<file path="src/rtl/yv_row_mac.sv">
// yv_row_mac: per-row multiply-accumulate stage that sits behind the Y/V
// address-control block. Each beat carries up to two (Y, V) operand pairs;
// products are summed into a row accumulator, and the row-close flag
// pushes {row index, sum, overflow} into a small first-word-fall-through
// result FIFO for the writeback stage.
module yv_row_mac #(
    parameter int DATA_W     = 16,
    parameter int ACC_W      = 40,
    parameter int ROW_W      = 11,
    parameter int ROW_BASE   = 63,
    parameter int FIFO_DEPTH = 4
) (
    input  logic              clock,
    input  logic              reset,
    input  logic              start,
    input  logic              in_valid,
    output logic              in_ready,
    input  logic              lane_a_vld,
    input  logic [DATA_W-1:0] y_a,
    input  logic [DATA_W-1:0] v_a,
    input  logic              lane_b_vld,
    input  logic [DATA_W-1:0] y_b,
    input  logic [DATA_W-1:0] v_b,
    input  logic              row_last,
    output logic              out_valid,
    input  logic              out_ready,
    output logic [ROW_W-1:0]  out_row,
    output logic [ACC_W-1:0]  out_sum,
    output logic              out_ovf
);

    localparam int PROD_W = 2 * DATA_W;
    localparam int PTR_W  = (FIFO_DEPTH > 1) ? $clog2(FIFO_DEPTH) : 1;
    localparam int CNT_W  = PTR_W + 1;

    // Stage-1 registers
    logic                     r_s1Vld;
    logic                     r_s1Last;
    logic signed [PROD_W-1:0] r_prodA;
    logic signed [PROD_W-1:0] r_prodB;

    // Row accumulation state
    logic signed [ACC_W-1:0]  r_acc;
    logic                     r_ovfRow;
    logic [ROW_W-1:0]         r_rowIdx;

    // Result FIFO
    logic [ROW_W-1:0]         r_fifoRow [FIFO_DEPTH];
    logic [ACC_W-1:0]         r_fifoSum [FIFO_DEPTH];
    logic [FIFO_DEPTH-1:0]    r_fifoOvf;
    logic [PTR_W-1:0]         r_wrPtr;
    logic [PTR_W-1:0]         r_rdPtr;
    logic [CNT_W-1:0]         r_count;
    logic                     r_outValid;

    // Combinational helpers
    logic signed [PROD_W-1:0] w_yA, w_vA, w_yB, w_vB;
    logic signed [PROD_W-1:0] w_prodA, w_prodB;
    logic signed [ACC_W-1:0]  w_extA, w_extB, w_add1, w_sum;
    logic                     w_ovf1, w_ovf2, w_ovfRowNext;
    logic                     w_accept, w_push, w_pop;
    logic [CNT_W-1:0]         w_occupancy;

    // Operands are sign-extended to the full product width so the multiply
    // result is the exact signed product.
    assign w_yA    = PROD_W'($signed(y_a));
    assign w_vA    = PROD_W'($signed(v_a));
    assign w_yB    = PROD_W'($signed(y_b));
    assign w_vB    = PROD_W'($signed(v_b));
    assign w_prodA = lane_a_vld ? (w_yA * w_vA) : '0;
    assign w_prodB = lane_b_vld ? (w_yB * w_vB) : '0;

    // start wins over a beat offered in the same cycle; the beat is dropped.
    assign w_accept = in_valid && in_ready && !start;

    // A row-closing beat sitting in stage 1 has a FIFO slot reserved for it,
    // so in_ready only looks at registered state and can never overfill.
    assign w_occupancy = r_count + CNT_W'(r_s1Last);
    assign in_ready    = (w_occupancy < CNT_W'(FIFO_DEPTH));

    // Two chained wrapping adds, each checked for signed overflow.
    assign w_extA = ACC_W'(r_prodA);
    assign w_extB = ACC_W'(r_prodB);
    assign w_add1 = r_acc + w_extA;
    assign w_sum  = w_add1 + w_extB;
    assign w_ovf1 = (r_acc[ACC_W-1] == w_extA[ACC_W-1]) && (w_add1[ACC_W-1] != r_acc[ACC_W-1]);
    assign w_ovf2 = (w_add1[ACC_W-1] == w_extB[ACC_W-1]) && (w_sum[ACC_W-1] != w_add1[ACC_W-1]);
    assign w_ovfRowNext = r_ovfRow | w_ovf1 | w_ovf2;

    assign w_push = r_s1Vld && r_s1Last && !start;
    assign w_pop  = r_outValid && out_ready;

    assign out_valid = r_outValid;
    assign out_row   = r_fifoRow[r_rdPtr];
    assign out_sum   = r_fifoSum[r_rdPtr];
    assign out_ovf   = r_fifoOvf[r_rdPtr];

    // Stage 1: capture lane products and the row-close flag of an accepted beat.
    always_ff @(posedge clock or negedge reset) begin
        if (!reset) begin
            r_s1Vld  <= 1'b0;
            r_s1Last <= 1'b0;
            r_prodA  <= '0;
            r_prodB  <= '0;
        end else begin
            r_s1Vld  <= w_accept;
            r_s1Last <= w_accept && row_last;
            if (w_accept) begin
                r_prodA <= w_prodA;
                r_prodB <= w_prodB;
            end
        end
    end

    // Stage 2: accumulate into the current row, or close it and advance the row index.
    always_ff @(posedge clock or negedge reset) begin
        if (!reset) begin
            r_acc    <= '0;
            r_ovfRow <= 1'b0;
            r_rowIdx <= ROW_W'(ROW_BASE);
        end else if (start) begin
            r_acc    <= '0;
            r_ovfRow <= 1'b0;
            r_rowIdx <= ROW_W'(ROW_BASE);
        end else if (r_s1Vld) begin
            if (r_s1Last) begin
                r_acc    <= '0;
                r_ovfRow <= 1'b0;
                r_rowIdx <= r_rowIdx + ROW_W'(1);
            end else begin
                r_acc    <= w_sum;
                r_ovfRow <= w_ovfRowNext;
            end
        end
    end

    // Result FIFO: a freshly written entry is exposed one edge after its
    // write, while pops take effect immediately; start leaves contents alone.
    always_ff @(posedge clock or negedge reset) begin
        if (!reset) begin
            for (int i = 0; i < FIFO_DEPTH; i++) begin
                r_fifoRow[i] <= '0;
                r_fifoSum[i] <= '0;
            end
            r_fifoOvf  <= '0;
            r_wrPtr    <= '0;
            r_rdPtr    <= '0;
            r_count    <= '0;
            r_outValid <= 1'b0;
        end else begin
            if (w_push) begin
                r_fifoRow[r_wrPtr] <= r_rowIdx;
                r_fifoSum[r_wrPtr] <= w_sum;
                r_fifoOvf[r_wrPtr] <= w_ovfRowNext;
                r_wrPtr            <= r_wrPtr + PTR_W'(1);
            end
            if (w_pop) begin
                r_rdPtr <= r_rdPtr + PTR_W'(1);
            end
            r_count    <= r_count + CNT_W'(w_push) - CNT_W'(w_pop);
            r_outValid <= ((r_count - CNT_W'(w_pop)) != '0);
        end
    end

endmodule

</file>
<file path="config.mk">
export PLATFORM = asap7
export DESIGN_NAME = yv_row_mac
export DESIGN_NICKNAME = d
export VERILOG_FILES = /design/src/rtl/yv_row_mac.sv
export SDC_FILE = /design/constraint.sdc
export NUM_CORES = 2
export LEC_CHECK = 0
export BUFFER_PORTS_ARGS = -buffer_cell BUFx4_ASAP7_75t_R
export CORE_MARGIN = 2
export CORE_UTILIZATION = 50
export CORNER = TC
export DETAILED_ROUTE_END_ITERATION = 12
export GPL_TIMING_DRIVEN = 0
export HOLD_SLACK_MARGIN = 12.0
export PLACE_DENSITY = 0.74
export SLEW_MARGIN = 10
export SYNTH_ARGS = -nofsm -noshare
export SYNTH_HDL_FRONTEND = slang
export SYNTH_SLANG_ARGS = --single-unit
export TNS_END_PERCENT = 10
</file>
<file path="constraint.sdc">
# times in ps, capacitances in fF
create_clock -name clock -period 2240 [get_ports clock]
set_clock_uncertainty 20 [all_clocks]
set_input_delay 448 -clock clock [delete_from_list [all_inputs] [get_ports clock]]
set_output_delay 448 -clock clock [all_outputs]
set_load 1 [all_outputs]
</file>
## Word level (Yosys, flattened, before mapping)

Cells that the tools add are included.

- Bits in registers: 334
- Input bits: 72
- Output and inout port bits: 54
- Logic and storage cells: 89

- Add/subtract/negate cells: 9
- Multiply operators: 2
- Magnitude comparators: 7
- Equality and inequality tests: 4
- Mux-type cells: 28
- Bitwise operators: 4
- Reductions and logical operators: 15

Operator list:

| operator | number |
|---|---|
| 40-bit 2-to-1 mux | 6 |
| 160-bit bitwise mux | 1 |
| 40-bit by 32-bit adder with 40-bit output | 2 |
| 40-bit binary-select mux with 2-bit select | 1 |
| 40-bit demux with 2-bit select | 1 |
| 11-bit 2-to-1 mux | 6 |
| 16-bit by 16-bit multiplier with 32-bit output | 2 |
| 32-bit 2-to-1 mux | 2 |
| 44-bit bitwise mux | 1 |
| 11-bit binary-select mux with 2-bit select | 1 |
| 11-bit demux with 2-bit select | 1 |
| 11-bit by 1-bit adder with 11-bit output, second input constant | 1 |
| 1-bit logical AND | 10 |
| 3-bit by 1-bit adder with 3-bit output | 2 |
| 3-bit greater-or-equal comparator, second input constant | 2 |
| 2-bit by 3-bit less-than comparator with 1-bit output, second input constant | 2 |
| 2-bit inverter with 3-bit output | 2 |
| 3-bit by 1-bit subtractor with 3-bit output | 2 |
| 1-bit 2-to-1 mux | 5 |
| 2-bit by 1-bit adder with 2-bit output, second input constant | 2 |
| 4-bit bitwise mux | 1 |
| 2-bit nonzero test | 2 |
| 3-bit by 1-bit less-than comparator with 1-bit output, second input constant | 1 |
| 3-bit less-than comparator, second input constant | 1 |
| other kinds (9) | 12 |

## Depth between registers and ports, before layout

- Depth in word-level cells: 8
- Mapped depth: 30
- Gate-level depth less buffers: 28

## Least setup slack after synthesis

OpenSTA, ideal clock, no wires.

- Kind: input to register
- From: in y_b[0]
- To: reg r_prodB[31]
- Setup time: 20.6 ps
- Arrival time: 1438.6 ps
- Data required time: 2199.4 ps
- Setup slack: 760.8 ps
- Stages: 28
- Path buffers: 2
- Cell sequence: BUFx2 > BUFx2 > AND2x2 > FAx1 > INVx1 > FAx1 > NOR3x1 > FAx1 > XOR2x2 > FAx1 > AND2x2 > OA31x2 > OAI22x1 > FAx1 > MAJx2 > MAJx2 > OA21x2 > OR5x1 > AO32x1 > OA21x2 > OA21x2 > AO22x1 > MAJx2 > OA21x2 > MAJx2 > MAJx2 > XNOR2x2 > AO22x1

- Word-level cells in the longest chain between the ends: 2

RTL lines:

| item | line | text |
|---|---|---|
| start, declared | 22 | `input logic [DATA_W-1:0] y_b,` |
| 16-bit by 16-bit multiplier with 32-bit output | 71 | `assign w_prodB = lane_b_vld ? (w_yB * w_vB) : '0;` |
| 32-bit 2-to-1 mux | 71 |  |
| end signal, assigned | 110 | `r_prodB <= w_prodB;` |
| end, declared | 40 | `logic signed [PROD_W-1:0] r_prodB;` |

Every way passes these cells.
A chain may end at the register's enable or synchronous reset.

## Worst setup path in the final report

Ends and elaborated chain as after synthesis.

==> impl_metrics.toml <==
[cts]
tritoncts = "done"
path_clk_slew_ps = 17
htree_levels = 1
cts_setup_buffers = 0
postCtsResizedCells = 0
ctsLongestPathBuffers = 3
cts_buffers = 20
hold_buffers = 0
clkSinkCount = 334
clkLatencyLatePin_ps = 93
root_buffer = "BUFx8"

[sta]
drv_slew = 0
finalSetupTns_ps = 0
period_minus_slack_ps = 1530
fin_ws_ps = 710
finalCritPeriodShare = 0.683
grt_setup_unrepaired = "false"
worst_pin_slew_ps = 256
clock.fmax_ghz = 0.654
maxSlewHeadroom = 0.199
setup_viol = 0
hold_viol_final = 0

[setup_path]
critPathArrivalTime_ps = 1578
worstSetupPathType = "input port to flip-flop"
reg2regPathDepth = 21
crit_path_start_kind = "input port"
timing.rr.start = "r_prodA[0]"
critPathRequiredTime_ps = 2288
slowest_delay_ps = 103
regToRegEndpoint = "r_fifoSum[37]"
cp_max_fo = 10
crit_path_top_delay_cell = "FAx1"
startpoint = "y_b[0]"
endpoint = "r_prodB[31]"
end_kind = "flip-flop"
r2r_slack_ps = 1365

[pwr]
p_per_area_nw_per_um2 = 4440
clock_power_share = 0.049
switching_power_mw = 1.35
pwr-share-comb = 0.866
pwr-share-seq = 0.085
peakVddDrop_uv = 3300
power_mw = 2.86
swShare = 0.472
p_int_mw = 1.51
p_leak_nw = 469

[layout]
final_common_cell = "INVx1"
n_antenna_cell = 0
nNetsFinal = 5876
drive_above_1_share = 0.372
final_cell_mix = "884 x INVx1, 605 x AND2x2, 473 x FAx1"
area_growth_pct = 7.17

[detailed_routing]
drtAntennaViolNets = 0
drt_iter0_markers = 1038
drt_wl_total_mm = 13.7
via_per_inst = 7.52
drc = 0
dr_total_vias = 42600
avgRoutedWirePerCell_um = 2.41
drtPass1Iterations = 4

[die]
rows = 127
dieArea_um2 = 1500
initial_utilization = 0.507
io_pins = 126
core_um2 = 1190
die_w_um = 38.7
die_y_um = 38.7

[logic_synthesis]
synth.distinct_cells = 42
ys_async_sr_fraction = 1.00
synth_ff_type = "DFFASRHQNx1"
synth_warnings = 1
synth_seq_cells = 334
synth_area_um2 = 601
syn_inst = 4885
ys_seq_area_frac = 0.210
synth.avg_cell_area_um2 = 0.123

[global_route]
grt_pass1_wl_mm = 21.4
grt_max_degree = 117
overflow = 0
grt_pass1_vias = 39400
grtUsageTotal = 0.110

[outcome]
outcome = "finished, final reports clean"

[worst_hold_path]
hold_path_class = "flip-flop to flip-flop"

[placement]
pre_cts_slack_ps = 615
place.gp.congestion = 0.619
numPortBuffers = 88
dp_hpwl_mm = 11.3

[flow_run]
max_cap_viol_count = 0
-- metal layers --
metal / GRT usage / wire length (µm) / up-vias
M7: 0 / 0 / -
M6: 0 / 3 / 2
M5: 0.0123 / 247 / 8
M4: 0.0181 / 1640 / 172
M3: 0.237 / 7080 / 2922
M2: 0.263 / 4690 / 24600
M1: - / - / 14900
-- power groups by stage --
stage | clock, mW | combinational (mW) | sequential, mW
finish | 0.140 | 2.48 | 0.244
global route | 0.145 | 2.59 | 0.247
CTS | 0.140 | 2.48 | 0.244
detailed placement | 0 | 2.48 | 0.248
global placement | 0 | 2.46 | 0.248
floorplan | 0 | 2.20 | 0.237
-- flip-flops by register name, indices dropped and copies added, names as in the netlist --
name       cells
r_rdPtr        2
r_ovfRow       1
r_wrPtr        2
r_prodB       32
r_s1Last       1
r_s1Vld        1
r_count        3
r_acc         40
r_fifoRow     44
r_prodA       32
r_rowIdx      11
out_valid      1
r_fifoOvf      4
r_fifoSum    160
-- synthesized netlist by cell type, types with 17 or more instances --
cell / instances / area (µm²)
OAI21x1: 65 / 7.58
XNOR2x2: 281 / 45.1
AND2x2: 605 / 52.9
NOR2x1: 174 / 15.2
AND4x1: 46 / 4.69
NAND2x1: 287 / 25.1
AOI21x1: 122 / 14.2
AND3x1: 104 / 9.10
AO31x2: 17 / 3.97
MAJx2: 114 / 15.0
XOR2x2: 138 / 22.1
DFFASRHQNx1: 334 / 127
BUFx2: 273 / 19.9
OAI22x1: 69 / 10.1
INVx1: 884 / 38.7
OR3x1: 112 / 9.80
OA211x2: 88 / 10.3
AO21x1: 185 / 16.2
FAx1: 473 / 96.5
AO32x1: 23 / 2.68
OR4x1: 49 / 5.00
OR2x2: 131 / 11.5
OA21x2: 170 / 17.4
-- metrics by stage --
step | hold slack (ps) | util | instance area (µm²) | std cells
2_1_floorplan | 34.8 | - | 616 | 5218
3_3_place_gp | 36.9 | 0.534 | 634 | 5624
3_5_place_dp | 37.6 | 0.536 | 636 | 5627
4_1_cts | 37.1 | 0.543 | 645 | 5663
5_1_grt | 38.2 | 0.543 | 645 | 5663
6_report | 36.9 | 0.543 | 645 | 5663
-- kinds of logic after synthesis --
logic type                 share of synthesized area
adders and majority gates                      0.185
AOI/OAI and AO/OA                              0.161
buffers and inverters                         0.0980
and+or+nand+nor                                0.232
DFF                                            0.210
other                                      0.0000727
xor gates and xnor gates                       0.113
-- critical path, delay by kind of cell --
family / cells / cell delay, ps
buffers and inverters: 4 / 126
xor gates and xnor gates: 2 / 81
and+or+nand+nor: 4 / 169
AOI/OAI and AO/OA: 9 / 252
adders and majority gates: 10 / 493
-- final cells by class --
class / count / area [µm²]
buffer: 276 / 20.3
multi-input combinational: 3390 / 416
inverter: 884 / 38.7
clock buffer: 30 / 7.84
tie: 334 / 14.6
fill: 6150 / 542
sequential: 334 / 127
tap: 318 / 9.27
timing repair buffer: 91 / 10.4
clock inverter: 6 / 1.01
-- how the worst min path moves through the flow --
stage | cells past startpoint | slack [ps] | start | endpoint
floorplan | 1 | 35 | r_prodB[2] | r_prodB[2]
global placement | 1 | 37 | r_prodB[2] | r_prodB[2]
detailed placement | 1 | 38 | r_fifoRow[31] | r_fifoRow[31]
CTS | 1 | 37 | r_fifoRow[31] | r_fifoRow[31]
global route | 1 | 38 | r_fifoRow[22] | r_fifoRow[22]
finish | 1 | 37 | r_prodB[2] | r_prodB[2]
Power figures use the tool's default switching activity.
